File: src/rtl/clock_pkg.sv
// Shared BCD types, constants and helpers for the time-of-day counter.
// Values are two-digit packed BCD: {tens[7:4], ones[3:0]}.
package clock_pkg;

  typedef logic [7:0] bcd2_t;

  localparam bcd2_t BCD_59 = 8'h59;
  localparam bcd2_t BCD_23 = 8'h23;
  localparam bcd2_t BCD_12 = 8'h12;
  localparam bcd2_t BCD_11 = 8'h11;
  localparam bcd2_t BCD_01 = 8'h01;

  // Adds one with decimal carry from the ones digit into the tens digit.
  function automatic bcd2_t bcd_inc(input bcd2_t v);
    bcd2_t r;
    if (v[3:0] == 4'd9) begin
      r[7:4] = v[7:4] + 4'd1;
      r[3:0] = 4'd0;
    end else begin
      r[7:4] = v[7:4];
      r[3:0] = v[3:0] + 4'd1;
    end
    return r;
  endfunction

  function automatic bcd2_t to_bcd(input int unsigned v);
    bcd2_t r;
    r[7:4] = 4'((v / 10) % 10);
    r[3:0] = 4'(v % 10);
    return r;
  endfunction

endpackage

File: src/rtl/time_counter_if.sv
// Set-mode controls and BCD time outputs of time_counter.
// The pm flag exists only when TWELVE_HOUR_EN is defined.
interface time_counter_if;
  import clock_pkg::*;

  logic  set_mode;
  logic  inc_hour;
  logic  inc_min;
  bcd2_t hour;
  bcd2_t minute;
  bcd2_t second;
  logic  sec_tick;
`ifdef TWELVE_HOUR_EN
  logic  pm;

  modport master (output set_mode, inc_hour, inc_min,
                  input  hour, minute, second, sec_tick, pm);
  modport slave  (input  set_mode, inc_hour, inc_min,
                  output hour, minute, second, sec_tick, pm);
`else
  modport master (output set_mode, inc_hour, inc_min,
                  input  hour, minute, second, sec_tick);
  modport slave  (input  set_mode, inc_hour, inc_min,
                  output hour, minute, second, sec_tick);
`endif

endinterface

File: src/rtl/bcd_mod_counter.sv
// Two-digit BCD counter wrapping at MODULUS-1 -> 00. Carry flags the wrap
// only for counting via enable; set-mode steps via step never carry.
module bcd_mod_counter
  import clock_pkg::*;
#(
  parameter int unsigned MODULUS = 60
) (
  input  logic  clk,
  input  logic  rst_n,
  input  logic  enable,
  input  logic  step,
  input  logic  clear,
  output bcd2_t value,
  output logic  carry
);

  localparam bcd2_t LAST = to_bcd(MODULUS - 1);

  bcd2_t value_q;

  always_ff @(posedge clk or negedge rst_n) begin
    if (!rst_n) begin
      value_q <= '0;
    end else if (clear) begin
      value_q <= '0;
    end else if (enable || step) begin
      value_q <= (value_q == LAST) ? bcd2_t'(0) : bcd_inc(value_q);
    end
  end

  assign value = value_q;
  assign carry = enable && (value_q == LAST);

endmodule

File: src/rtl/time_counter.sv
// Real-time-of-day counter: 1 Hz prescaler plus BCD hh:mm:ss with set mode.
// Define TWELVE_HOUR_EN for the 12-hour build (hours 01-12 with pm flag).
module time_counter
  import clock_pkg::*;
#(
  parameter int CLK_HZ = 50_000_000
) (
  input  logic           clk,
  input  logic           rst_n,
  time_counter_if.slave  bus
);

  localparam int W = (CLK_HZ > 1) ? $clog2(CLK_HZ) : 1;
  localparam logic [W-1:0] PRE_LAST = W'(CLK_HZ - 1);

  logic [W-1:0] pre_cnt;
  logic         tick_run;
  logic         sec_tick_q;
  logic         sec_carry;
  logic         min_carry;
  logic         hour_step;
  bcd2_t        sec_val;
  bcd2_t        min_val;
  bcd2_t        hour_q;

  // Set mode overrides a coincident terminal count, so no second is lost or gained.
  assign tick_run = !bus.set_mode && (pre_cnt == PRE_LAST);

  always_ff @(posedge clk or negedge rst_n) begin
    if (!rst_n) begin
      pre_cnt    <= '0;
      sec_tick_q <= 1'b0;
    end else begin
      sec_tick_q <= tick_run;
      if (bus.set_mode || pre_cnt == PRE_LAST) pre_cnt <= '0;
      else                                     pre_cnt <= pre_cnt + W'(1);
    end
  end

  bcd_mod_counter #(.MODULUS(60)) u_sec (
    .clk    (clk),
    .rst_n  (rst_n),
    .enable (tick_run),
    .step   (1'b0),
    .clear  (bus.set_mode),
    .value  (sec_val),
    .carry  (sec_carry)
  );

  bcd_mod_counter #(.MODULUS(60)) u_min (
    .clk    (clk),
    .rst_n  (rst_n),
    .enable (sec_carry),
    .step   (bus.set_mode && bus.inc_min),
    .clear  (1'b0),
    .value  (min_val),
    .carry  (min_carry)
  );

  assign hour_step = min_carry || (bus.set_mode && bus.inc_hour);

`ifdef TWELVE_HOUR_EN
  logic pm_q;

  always_ff @(posedge clk or negedge rst_n) begin
    if (!rst_n) begin
      hour_q <= BCD_12;
      pm_q   <= 1'b0;
    end else if (hour_step) begin
      if (hour_q == BCD_12) begin
        hour_q <= BCD_01;
      end else begin
        if (hour_q == BCD_11) pm_q <= ~pm_q;
        hour_q <= bcd_inc(hour_q);
      end
    end
  end

  assign bus.pm = pm_q;
`else
  always_ff @(posedge clk or negedge rst_n) begin
    if (!rst_n) begin
      hour_q <= '0;
    end else if (hour_step) begin
      hour_q <= (hour_q == BCD_23) ? bcd2_t'(0) : bcd_inc(hour_q);
    end
  end
`endif

  assign bus.hour     = hour_q;
  assign bus.minute   = min_val;
  assign bus.second   = sec_val;
  assign bus.sec_tick = sec_tick_q;

endmodule

File: src/flat_wrapper.sv
// flat-port wrapper written by rule: the top's interface ports become plain ports
module time_counter_flat import clock_pkg::*;
#(
  parameter int CLK_HZ = 50_000_000
)
  (clk, rst_n, bus_set_mode, bus_inc_hour, bus_inc_min, bus_hour, bus_minute, bus_second, bus_sec_tick);
  time_counter_if bus_i ();
  input  logic clk;
  input  logic rst_n;
  input wire logic [$bits(bus_i.set_mode)-1:0] bus_set_mode;
  input wire logic [$bits(bus_i.inc_hour)-1:0] bus_inc_hour;
  input wire logic [$bits(bus_i.inc_min)-1:0] bus_inc_min;
  output wire logic [$bits(bus_i.hour)-1:0] bus_hour;
  output wire logic [$bits(bus_i.minute)-1:0] bus_minute;
  output wire logic [$bits(bus_i.second)-1:0] bus_second;
  output wire logic [$bits(bus_i.sec_tick)-1:0] bus_sec_tick;
  assign bus_i.set_mode = bus_set_mode;
  assign bus_i.inc_hour = bus_inc_hour;
  assign bus_i.inc_min = bus_inc_min;
  assign bus_hour = bus_i.hour;
  assign bus_minute = bus_i.minute;
  assign bus_second = bus_i.second;
  assign bus_sec_tick = bus_i.sec_tick;
  time_counter #(.CLK_HZ(CLK_HZ)) u_core (.clk(clk), .rst_n(rst_n), .bus(bus_i));
endmodule
File: config.mk
export PLATFORM = asap7
export DESIGN_NAME = time_counter_flat
export DESIGN_NICKNAME = d
export VERILOG_FILES = /design/src/rtl/clock_pkg.sv /design/src/rtl/time_counter_if.sv /design/src/rtl/bcd_mod_counter.sv /design/src/rtl/time_counter.sv /design/src/flat_wrapper.sv
export SDC_FILE = /design/constraint.sdc
export NUM_CORES = 1
export LEC_CHECK = 0
export ABC_AREA = 1
export BUFFER_PORTS_ARGS = -buffer_cell BUFx2_ASAP7_75t_R
export CAP_MARGIN = 40
export CORE_ASPECT_RATIO = 1.4
export CORE_MARGIN = 0.75
export CORE_UTILIZATION = 55
export CORNER = BC
export DETAILED_ROUTE_END_ITERATION = 10
export PLACE_DENSITY_LB_ADDON = 0.25
export SETUP_SLACK_MARGIN = 5.0
export SLEW_MARGIN = 5
export SYNTH_ARGS = -nofsm -noshare
export SYNTH_HDL_FRONTEND = slang
export SYNTH_SLANG_ARGS = --single-unit
export TNS_END_PERCENT = 20
File: constraint.sdc
# times in ps, capacitances in fF
create_clock -name clk -period 510 [get_ports clk]
set_input_delay 25.5 -clock clk [delete_from_list [all_inputs] [get_ports clk]]
set_output_delay 25.5 -clock clk [all_outputs]
set_load 10 [all_outputs]
---- Word-level counts from Yosys, hierarchy flattened ----
Index checks and enable logic that the tools add are counted.
word-level totals
  flip-flop bits (word level) ............. 51
  latch bits .............................. 0
  bits in writable memories ............... 0
  bits in read-only memories .............. 0
  input port bits ......................... 5
  word-level logic and storage cells ...... 47
  memories ................................ 0
operators by class
  $add $sub $neg .......................... 7
  multiply operators ...................... 0
  div/mod/pow operators ................... 0
  order comparisons ....................... 0
  equality and inequality tests ........... 7
  shift operators ......................... 0
  multiplexer cells ....................... 9
  bitwise operators ....................... 0
  reduce and logical (&&, ||, !) cells .... 16
operator list
  kind                                            number
  2-to-1 mux 8 bit                                8
  adder 26 x 1 -> 26 bit (second input constant)  1
  == test 26 bit (second input constant)          1
  2-to-1 mux 26 bit                               1
  adder 4 x 1 -> 4 bit (second input constant)    6
  == test 8 x 7 -> 1 bit (second input constant)  2
  == test 4 bit (second input constant)           3
  == test 8 x 6 -> 1 bit (second input constant)  1
  AND reduction 2 bit                             3
  nonzero test 2 bit                              3
  logical AND 1 bit                               5
  logical OR 1 bit                                3
  nonzero test 3 bit                              1
  zero test 1 bit                                 1

---- Logic depth before layout (Yosys ltp) ----
Gate-level depths: netlist of run 1.
  word-level depth ........................ 6
  depth in mapped cells ................... 11
  mapped depth without buffers ............ 11

---- By module ----
A second synthesis of run 1 with hierarchy kept.
unflattened totals
  cells, all modules ...................... 404
  area, all modules ....................... 52.925 µm²
modules (own cells, without submodules)
  module           instances  cells each  area each (µm²)  sequential area each (µm²)
  time_counter     1          266         35.488           13.268
  bcd_mod_counter  2          69          8.719            3.033

---- Worst setup path after synthesis of run 1 ----
Ideal clock, no wire load.
  path kind ............................... reg-to-reg
  from .................................... register u_core.u_min.value_q[0], in the netlist u_core.u_min.value[0]
  to ...................................... register u_core.hour_q[4], in the netlist u_core.bus.hour[4]
  setup time .............................. 15.2 ps
  arrival time ............................ 214.9 ps
  data required time ...................... 494.8 ps
  slack ................................... 280.0 ps
  stages on the path, launching flop included .. 10
  path buffers ............................ 2
  period minus slack after synthesis ...... 230.0 ps
  cell sequence ........................... DFFASRHQNx1 > INVx1 > AND4x1 > BUFx3 > AND2x2 > INVx1 > OAI21x1 > BUFx4f > NAND3x1 > NAND2x1
on the way
  cells in the longest elaborated chain, start to end .. 4
RTL lines
  element                               RTL line               text
  from (decl)                           bcd_mod_counter.sv:19  bcd2_t value_q;
  from (signal assigned)                bcd_mod_counter.sv:27  value_q <= (value_q == LAST) ? bcd2_t'(0) : bcd_inc(value_q);
  == test 8 x 7 -> 1 bit                bcd_mod_counter.sv:32  assign carry = enable && (value_q == LAST);
  logical AND 1 bit                     bcd_mod_counter.sv:32
  logical OR 1 bit                      time_counter.sv:60     assign hour_step = min_carry || (bus.set_mode && bus.inc_hour);
  AND reduction 2 bit (no source line)  --
  to (signal assigned)                  time_counter.sv:85     hour_q <= (hour_q == BCD_23) ? bcd2_t'(0) : bcd_inc(hour_q);
  to (decl)                             time_counter.sv:24     bcd2_t hour_q;
Every way passes these cells.
A chain may end at the register's enable or synchronous reset.

---- Final worst setup path of run 1 ----
  from .................................... register u_core.pre_cnt[17]
  to ...................................... register u_core.pre_cnt[10]
on the way
  cells in the longest elaborated chain, start to end .. 3
RTL lines
  element                 RTL line            text
  from (decl)             time_counter.sv:16  logic [W-1:0] pre_cnt;
  from (signal assigned)  time_counter.sv:36  else pre_cnt <= pre_cnt + W'(1);
  == test 26 bit          time_counter.sv:35  if (bus.set_mode || pre_cnt == PRE_LAST) pre_cnt <= '0;
  logical OR 1 bit        time_counter.sv:35
  2-to-1 mux 26 bit       time_counter.sv:35
Every way passes these cells.

==> out/qor.csv, run 1 <==
metric,value,unit
status,"complete, no violations",
period_minus_slack,244,ps
cts_resized,0,
worstPathArrival,276,ps
crit_path_start,u_core.pre_cnt[17],
grt_pass1_vias,2968,
power_density,8470,mW/mm^2
setup_violations,0,
design_area,53.8,sq um
reg2reg_from,u_core.pre_cnt[17],
dieArea,116,sq um
m3_usage,0.195,
track_usage,0.0846,
tns,0,ps
hp-start,bus_set_mode,
skew,4.82,ps
yosysTopAreaCell,DFFASRHQNx1,
reg2reg_to,u_core.pre_cnt[10],
critPathRequiredTime,542,ps
synth_warnings,1,
ys_top_cells_by_area,"DFFASRHQNx1, NAND2x1, NOR2x1",
htreeDepth,2,
place_area,52.8,sq um
vdd_drop_max,2970,uV
die_height,12.4,um
cts_sinks,51,
clk_pin_slew,21,ps
cp_max_fo,21,
synthFlopType,DFFASRHQNx1,
cts_hold_buf,0,
vias,2977,
worstMarginPinSlew,165,ps
cts_tree,built,
nNetsFinal,431,
avgSynthCellArea,0.135,sq um
syn_inst,347,
slew_violations,0,
crit_path_end_kind,flop,
hold_viol_final,0,
grt_first_pass_wirelength,1280,um
antenna_left,0,
endpoint,u_core.pre_cnt[10],
grt_util_m2,0.171,
drive_gt1_frac,0.208,
synth_cell_types,34,
ys_ff_latch,51,
finalWorstSetupSlack,266,ps
rsz0062_at_grt,no,
r2r_slack,266,ps
start_util,0.560,
gp_congestion,0.591,
synth_area,47.0,sq um
r2r_cells,10,
worstHoldPathType,input port to flop,
first_pass_iters,2,
clock_path_buffers,2,
dieWidth,9.31,um
busiest_layer,M3,
clock_latency,46,ps
cts_setup_buffers,0,
grt_max_degree,52,
crit_type,flop to flop,
maxCapViolCount,0,
drtIter0Drc,42,
diodes,0,
fmax,4090,MHz
seq_area_frac_synth,0.411,
pre_cts_slack,272,ps
drc_errors,0,
whs,3.63,ps
syn_to_final_growth,14.6,%
routedWlPerCell,1.45,um
core_area,84.0,sq um
use_m4,0.0191,
async_reset_ff_frac,1.00,
via_per_inst,5.87,
power_leakage,0.0253,uW
grt-ovfl-total,0,
root_buffer,BUFx4,
max_slew_margin,0.484,
yosysTopAreaCellShare,0.411,
rows,40,
portBuffers,29,
startpoint_type,flop,
io_pins,30,
routed_wl,737,um
fin_crit_sh,0.479,
cts_buffers,5,
dp_hpwl,574,um
critical path, stage by stage (launching register included):
cell and delay [ps]:
DFFASRHQNx1 60, INVx2 8, NAND2x1 9, NOR2x1 14, NAND2x1 12, NOR2x1 15
NAND2x2 20, NAND2x2 24, INVx4 22, OA21x2 22, OA21x2 15
layout by cell type, fill, tap and decap left out, drive strengths merged, types with 14 or more instances in the layout:
master and n:
DFFASRHQN 51, TIEHI 51, INV 60, NOR2 50
OAI21 21, BUF 36, XOR2 14, AND3 23
NAND2 56
worst min path at each step:
stage | endpoint | cells after the start
after floorplan | u_core.bus.hour[0] | 0
after global placement | u_core.bus.hour[3] | 1
after detailed placement | u_core.bus.hour[3] | 1
after CTS | u_core.bus.sec_tick | 2
after global routing | u_core.bus.sec_tick | 2
final | u_core.bus.sec_tick | 2
stage by stage:
step / power, uW / util / cells
floorplan: 334 / - / 397
global placement: 363 / 0.629 / 499
detailed placement: 365 / 0.629 / 499
CTS: 459 / 0.641 / 507
global route: 471 / 0.641 / 507
finish: 456 / 0.641 / 507
power breakdown:
part | internal, uW | switching, uW | total (uW) | leakage (uW)
combinational | 71.1 | 136 | 207 | 0.0192
sequential | 126 | 27.6 | 154 | 0.00528
clock | 46.7 | 48.8 | 95.5 | 0.000810
total | 244 | 212 | 456 | 0.0253
Yosys cell counts (3+ instances only):
cell,n
INVx1,56
DFFASRHQNx1,51
NAND2x1,48
NOR2x1,44
AND3x1,23
OAI21x1,21
XOR2x2,14
AND2x2,9
AO21x1,9
NAND3x1,9
NAND2x2,8
AOI21x1,7
AND4x1,6
NOR2x2,6
OA21x2,6
BUFx6f,3
OR4x1,3
OR5x1,3
cells by family (layout without fill, tap and decap cells):
kind of cell,count (synthesis),after routing,synth area share
xor+xnor,16,16,0.0546
buf+inv,66,96,0.0735
other cells,1,51,0.000931
simple gates,168,168,0.354
flops,51,51,0.411
compound gates,45,45,0.105
flip-flops by register name, indices dropped and copies added, names as in the netlist:
register             cells
u_core.bus.hour          8
u_core.u_sec.value       8
u_core.u_min.value       8
u_core.bus.sec_tick      1
u_core.pre_cnt          26
area by class of cell:
type	instances	area [sq um]
Clock inverter	1	0.0729
Clock buffer	7	0.919
Fill cell	461	30.2
Tap cell	80	2.33
Tie cell	51	2.23
Timing Repair Buffer	29	2.11
Sequential cell	51	19.3
Inverter	59	2.67
Multi-Input combinational cell	229	24.2
metal layers:
metal	share of wire	routed length [um]
M4	0.064	47
M2	0.35	258
M6	0	0
M7	0	0
M5	0.024	18
M3	0.56	413
Note: power is estimated with default switching activity, not from simulation.
==> run 2: changes to the inputs <==
Clock period 510 ps to 235 ps, I/O delays scaled along.
==> out/qor.csv, run 2 (same netlist as run 1, synthesis figures left out) <==
metric,value,unit,change
status,finished with violations,,"was complete, no violations"
violations,hold timing,,
largest_reg_flops,26,,unchanged
layout_commonest_cell,INVx1,,unchanged
final_cell_mix,"INVx1, DFFASRHQNx1, TIEHIx1, NAND2x1, NOR2x1",,unchanged
fin_crit_sh,0.952,,was 0.479
diodes,0,,unchanged
finalWorstSetupSlack,11.2,ps,was 266 ps
clock_path_buffers,2,,unchanged
maxCapViolCount,0,,unchanged
crit_type,flop to flop,,unchanged
start_util,0.560,,unchanged
drive_gt1_frac,0.241,,was 0.208
critPathRequiredTime,266,ps,was 542 ps
cts_sinks,51,,unchanged
regMostFlops,u_core.pre_cnt,,unchanged
period_minus_slack,224,ps,was 244 ps
fmax,4470,MHz,was 4090 MHz
grt_pass1_vias,2910,,was 2968
max_slew_margin,0.436,,was 0.484
routedWlPerCell,1.46,um,was 1.45 um
grt_max_degree,52,,unchanged
dieArea,116,sq um,unchanged
design_area,55.4,sq um,was 53.8 sq um
vdd_drop_max,5750,uV,was 2970 uV
core_area,84.0,sq um,unchanged
drc_errors,0,,unchanged
grt-ovfl-total,0,,unchanged
reg2reg_from,u_core.pre_cnt[0],,was u_core.pre_cnt[17]
portBuffers,29,,unchanged
io_pins,30,,unchanged
htreeDepth,2,,unchanged
rows,40,,unchanged
track_usage,0.0857,,was 0.0846
skew,3.92,ps,was 4.82 ps
worstHoldPathType,input port to async pin,,was input port to flop
cts_buffers,5,,unchanged
worstMarginPinSlew,180,ps,was 165 ps
crit_chain,NOR2x2 > NAND2x2 > INVx3 > NAND2x2 > NOR2x2 > NAND2x2 > NOR2x2 > NAND2x2 > NOR2x1 > AND2x2 > NOR2x2,,was INVx2 > NAND2x1 > NOR2x1 > NAND2x1 > NOR2x1 > NAND2x2 > NAND2x2 > INVx4 > OA21x2 > OA21x2
reg2reg_to,u_core.pre_cnt[25],,was u_core.pre_cnt[10]
first_pass_iters,3,,was 2
nNetsFinal,448,,was 431
whs,-4.57,ps,was 3.63 ps
cp_max_fo,5,,was 21
r2r_cells,11,,was 10
dieWidth,9.31,um,unchanged
pre_cts_slack,10.2,ps,was 272 ps
routed_wl,765,um,was 737 um
slew_violations,0,,unchanged
worstPathArrival,255,ps,was 276 ps
clock_latency,44,ps,was 46 ps
clk_pin_slew,20,ps,was 21 ps
rsz0062_at_grt,yes,,was no
syn_to_final_growth,17.9,%,was 14.6%
critPathSlowestCell,DFFASRHQNx1,,unchanged
vias,3047,,was 2977
die_height,12.4,um,unchanged
r2r_slack,11,ps,was 266 ps
drtIter0Drc,36,,was 42
gp_congestion,0.570,,was 0.591
dp_hpwl,592,um,was 574 um
hold_viol_final,3,,was 0
utilization,0.660,,was 0.641
crit_path_end_kind,flop,,unchanged
n_fill_cell,490,,was 461
root_buffer,BUFx4,,unchanged
critPathMaxStageDelay,55,ps,was 60 ps
via_per_inst,5.81,,was 5.87
setup_violations,0,,unchanged
power_leakage,0.0274,uW,was 0.0253 uW
cts_tree,built,,unchanged
grt_first_pass_wirelength,1290,um,was 1280 um
power_density,17900,mW/mm^2,was 8470 mW/mm^2
antenna_left,0,,unchanged
place_area,54.2,sq um,was 52.8 sq um
startpoint_type,flop,,unchanged
## run 2: cell types whose count changed in the layout (fill, tap and decap cells not counted)
cell,delta
BUFx12,-1
INVx2,+1
BUFx3,+14
INVx4,-1
INVx1,-1
BUFx6f,+2
INVx5,+1
BUFx2,+2
INVx3,-1
BUFx8,+1
## run 2: critical path, delay by kind of cell, from the launching register on
family | cells | cell delay [ps]
buffers and inverters | 1 | 10
and+or+nand+nor | 10 | 143
DFF | 1 | 55
## run 2: layer usage
layer | GRT usage | routed length, um
M2 | 0.174 | 266
M3 | 0.201 | 433
M4 | 0.0183 | 49
M5 | 0.0214 | 15
M6 | 0 | 0
M7 | 0 | 0
## run 2: worst max path at each step
| stage | to | startpoint | slack, ps | cells past startpoint |
|---|---|---|---|---|
| after floorplan | u_core.bus.hour[4] | u_core.u_sec.value[6] | 7 | 8 |
| after global placement | u_core.u_min.value[1] | u_core.pre_cnt[0] | 13 | 9 |
| after detailed placement | u_core.u_min.value[7] | u_core.pre_cnt[0] | 10 | 10 |
| after CTS | u_core.u_min.value[1] | u_core.pre_cnt[0] | 7 | 9 |
| after global routing | u_core.pre_cnt[25] | u_core.pre_cnt[0] | -0.7 | 11 |
| final | u_core.pre_cnt[25] | u_core.pre_cnt[0] | 11 | 11 |
## run 2: what timing repair did
action | in CTS | in global routing
setup buffers | 0 | 1
setup endpoints to repair | 0 | 10
hold buffers | 1 | 0
hold endpoints to repair | 3 | 0
gates resized for setup | 0 | 1
## run 2: cell type report
cell class              instances  area [sq um]  share of cell area
inverters                      59          2.70              0.0487
repair buffers                 46          3.70              0.0669
flip-flops and latches         51          19.3               0.349
well taps                      80          2.33              0.0421
multi-input cells             229          24.2               0.436
clock buffers                   8         0.933              0.0168
tie cells                      51          2.23              0.0403
## run 2: stage by stage
step	total power, uW	TNS (ps)	instances
final	992	0	524
after global routing	1020	-0.701	524
after CTS	994	0	523
after detailed placement	803	0	514
after global placement	800	0	514
after floorplan	725	0	397
## run 2: where the power goes
part | switching, uW | internal (uW)
clock network | 100 | 94.9
registers | 57.4 | 274
logic | 303 | 163
==> run 3: changes to the inputs <==
Settings changed: CORE_MARGIN 0.75 to 1.5.
==> out/qor.csv, run 3 (same netlist as run 1, synthesis figures left out) <==
metric,value,unit,change
clock_latency,45,ps,was 44 ps
largest_reg_flops,26,,unchanged
worstHoldPathType,input port to async pin,,unchanged
fmax,4480,MHz,was 4470 MHz
layout_commonest_cell,INVx1,,unchanged
grt-ovfl-total,0,,unchanged
final_cell_mix,"INVx1, DFFASRHQNx1, TIEHIx1, NAND2x1, NOR2x1",,unchanged
startpoint_type,flop,,unchanged
cts_buffers,5,,unchanged
worstMarginPinSlew,174,ps,was 180 ps
critPathMaxStageDelay,54,ps,was 55 ps
use_m4,0.0155,,was 0.0183
p_sw_frac,0.464,,about the same
grt_util_m2,0.137,,was 0.174
root_buffer,BUFx4,,unchanged
htreeDepth,2,,unchanged
place_area,54.0,sq um,was 54.2 sq um
comb_power_share,0.458,,was 0.469
first_pass_iters,2,,was 3
gp_congestion,0.545,,was 0.570
via_per_inst,5.86,,was 5.81
r2r_cells,11,,unchanged
n_fill_cell,456,,was 490
whs,-2.63,ps,was -4.57 ps
skew,3.37,ps,was 3.92 ps
worstPathArrival,255,ps,about the same
critPathRequiredTime,267,ps,was 266 ps
syn_to_final_growth,18.4,%,was 17.9%
diodes,0,,unchanged
portBuffers,29,,unchanged
cts_tree,built,,unchanged
power_leakage,0.0276,uW,was 0.0274 uW
tns,0,ps,unchanged
period_minus_slack,223,ps,was 224 ps
hold_viol_final,3,,unchanged
routed-wl-m3,462,um,was 433 um
rows,40,,unchanged
crit_path_end_kind,flop,,unchanged
crit_type,flop to flop,,unchanged
m3_usage,0.161,,was 0.201
fin_crit_sh,0.950,,was 0.952
p_seq_frac,0.336,,was 0.334
wl_m2,274,um,was 266 um
p_clk_frac,0.206,,was 0.197
m4_length,54,um,was 49 um
routedWlPerCell,1.53,um,was 1.46 um
antenna_left,0,,unchanged
maxCapViolCount,0,,unchanged
vias,3084,,was 3047
critPathSlowestCell,DFFASRHQNx1,,unchanged
power_density,18000,mW/mm^2,was 17900 mW/mm^2
drtIter0Drc,36,,unchanged
vdd_drop_max,6710,uV,was 5750 uV
busiest_layer,M3,,unchanged
core_area,84.0,sq um,unchanged
regMostFlops,u_core.pre_cnt,,unchanged
drive_gt1_frac,0.244,,was 0.241
status,finished with violations,,unchanged
grt_pass1_vias,3005,,was 2910
io_pins,30,,unchanged
power.internal,535,uW,was 531 uW
cp_max_fo,5,,unchanged
p_sw,464,uW,was 460 uW
die_height,13.9,um,was 12.4 um
clock_path_buffers,2,,unchanged
max_slew_margin,0.456,,was 0.436
violations,hold timing,,unchanged
design_area,55.6,sq um,was 55.4 sq um
rsz0062_at_grt,yes,,unchanged
drc_errors,0,,unchanged
setup_violations,0,,unchanged
crit_chain,NOR2x2 > NAND2x2 > INVx3 > NAND2x2 > NOR2x2 > NAND2x2 > NOR2x2 > NAND2x2 > NOR2x1 > AND2x2 > NOR2x2,,unchanged
nNetsFinal,450,,was 448
clk_pin_slew,20,ps,about the same
track_usage,0.0689,,was 0.0857
start_util,0.560,,unchanged
slew_violations,0,,unchanged
dieWidth,10.8,um,was 9.31 um
cts_sinks,51,,unchanged
grt_max_degree,52,,unchanged
routed_wl,807,um,was 765 um
dieArea,151,sq um,was 116 sq um
dp_hpwl,644,um,was 592 um
grt_first_pass_wirelength,1350,um,was 1290 um
[run 3: cell count changes in the layout (fill, tap and decap cells not counted)]
cell / change
BUFx8: -1
BUFx4f: +1
INVx3: +1
INVx5: -1
BUFx12: +1
INVx4: +1
[run 3: power groups by stage]
stage,Sequential [uW],Clock (uW),Combinational (uW)
4_1_cts,335,209,459
6_report,335,205,458
5_1_grt,340,218,475
2_1_floorplan,335,0,390
3_5_place_dp,342,0,457
3_3_place_gp,341,0,455
[run 3: area by class of cell]
type / count / area, sq um / share of cell area
Tap cell: 80 / 2.33 / 0.0419
Clock inverter: 1 / 0.0729 / 0.00131
Sequential cell: 51 / 19.3 / 0.348
Tie cell: 51 / 2.23 / 0.0401
Timing Repair Buffer: 48 / 3.89 / 0.0700
Inverter: 59 / 2.68 / 0.0482
Multi-Input combinational cell: 229 / 24.2 / 0.434
Clock buffer: 7 / 0.919 / 0.0165
[run 3: what timing repair did]
item,4_1_cts,5_1_grt
hold endpoints to repair,7,0
hold buffers,2,0
gates resized for setup,0,1
setup buffers,0,5
endpoints found under the setup margin,0,13
[run 3: worst paths after layout]
path / startpoint / slack (ps) / endpoint
worst min-delay path: rst_n / -3 / u_core.u_min.value[3]
worst min register to register: u_core.bus.hour[3] / 41 / u_core.bus.hour[3]
max in group asynchronous: rst_n / 202 / u_core.pre_cnt[10]
worst max-delay path: u_core.pre_cnt[0] / 12 / u_core.pre_cnt[25]
min in group clk: bus_set_mode / 2 / u_core.bus.sec_tick
worst max register to register: u_core.pre_cnt[0] / 12 / u_core.pre_cnt[25]
[run 3: per-layer routing]
| layer | share of wire | vias up |
|---|---|---|
| M6 | 0 | 0 |
| M1 | - | 1235 |
| M7 | 0 | - |
| M4 | 0.067 | 21 |
| M5 | 0.019 | 0 |
| M2 | 0.34 | 1692 |
| M3 | 0.57 | 136 |
[run 3: worst max-delay path: cells and delay by family (launching register included)]
| kind | cells | cell delay [ps] |
|---|---|---|
| DFF | 1 | 54 |
| and+or+nand+nor | 10 | 143 |
| buffers and inverters | 1 | 10 |
[run 3: stage by stage]
stage | util | setup WS (ps) | cells | power [uW]
after global routing | 0.662 | 1.54 | 526 | 1030
final | 0.662 | 11.7 | 526 | 998
after CTS | 0.656 | 7.56 | 521 | 1000
after global placement | 0.643 | 14.4 | 511 | 796
after detailed placement | 0.643 | 10.5 | 511 | 799
after floorplan | - | 7.46 | 397 | 725
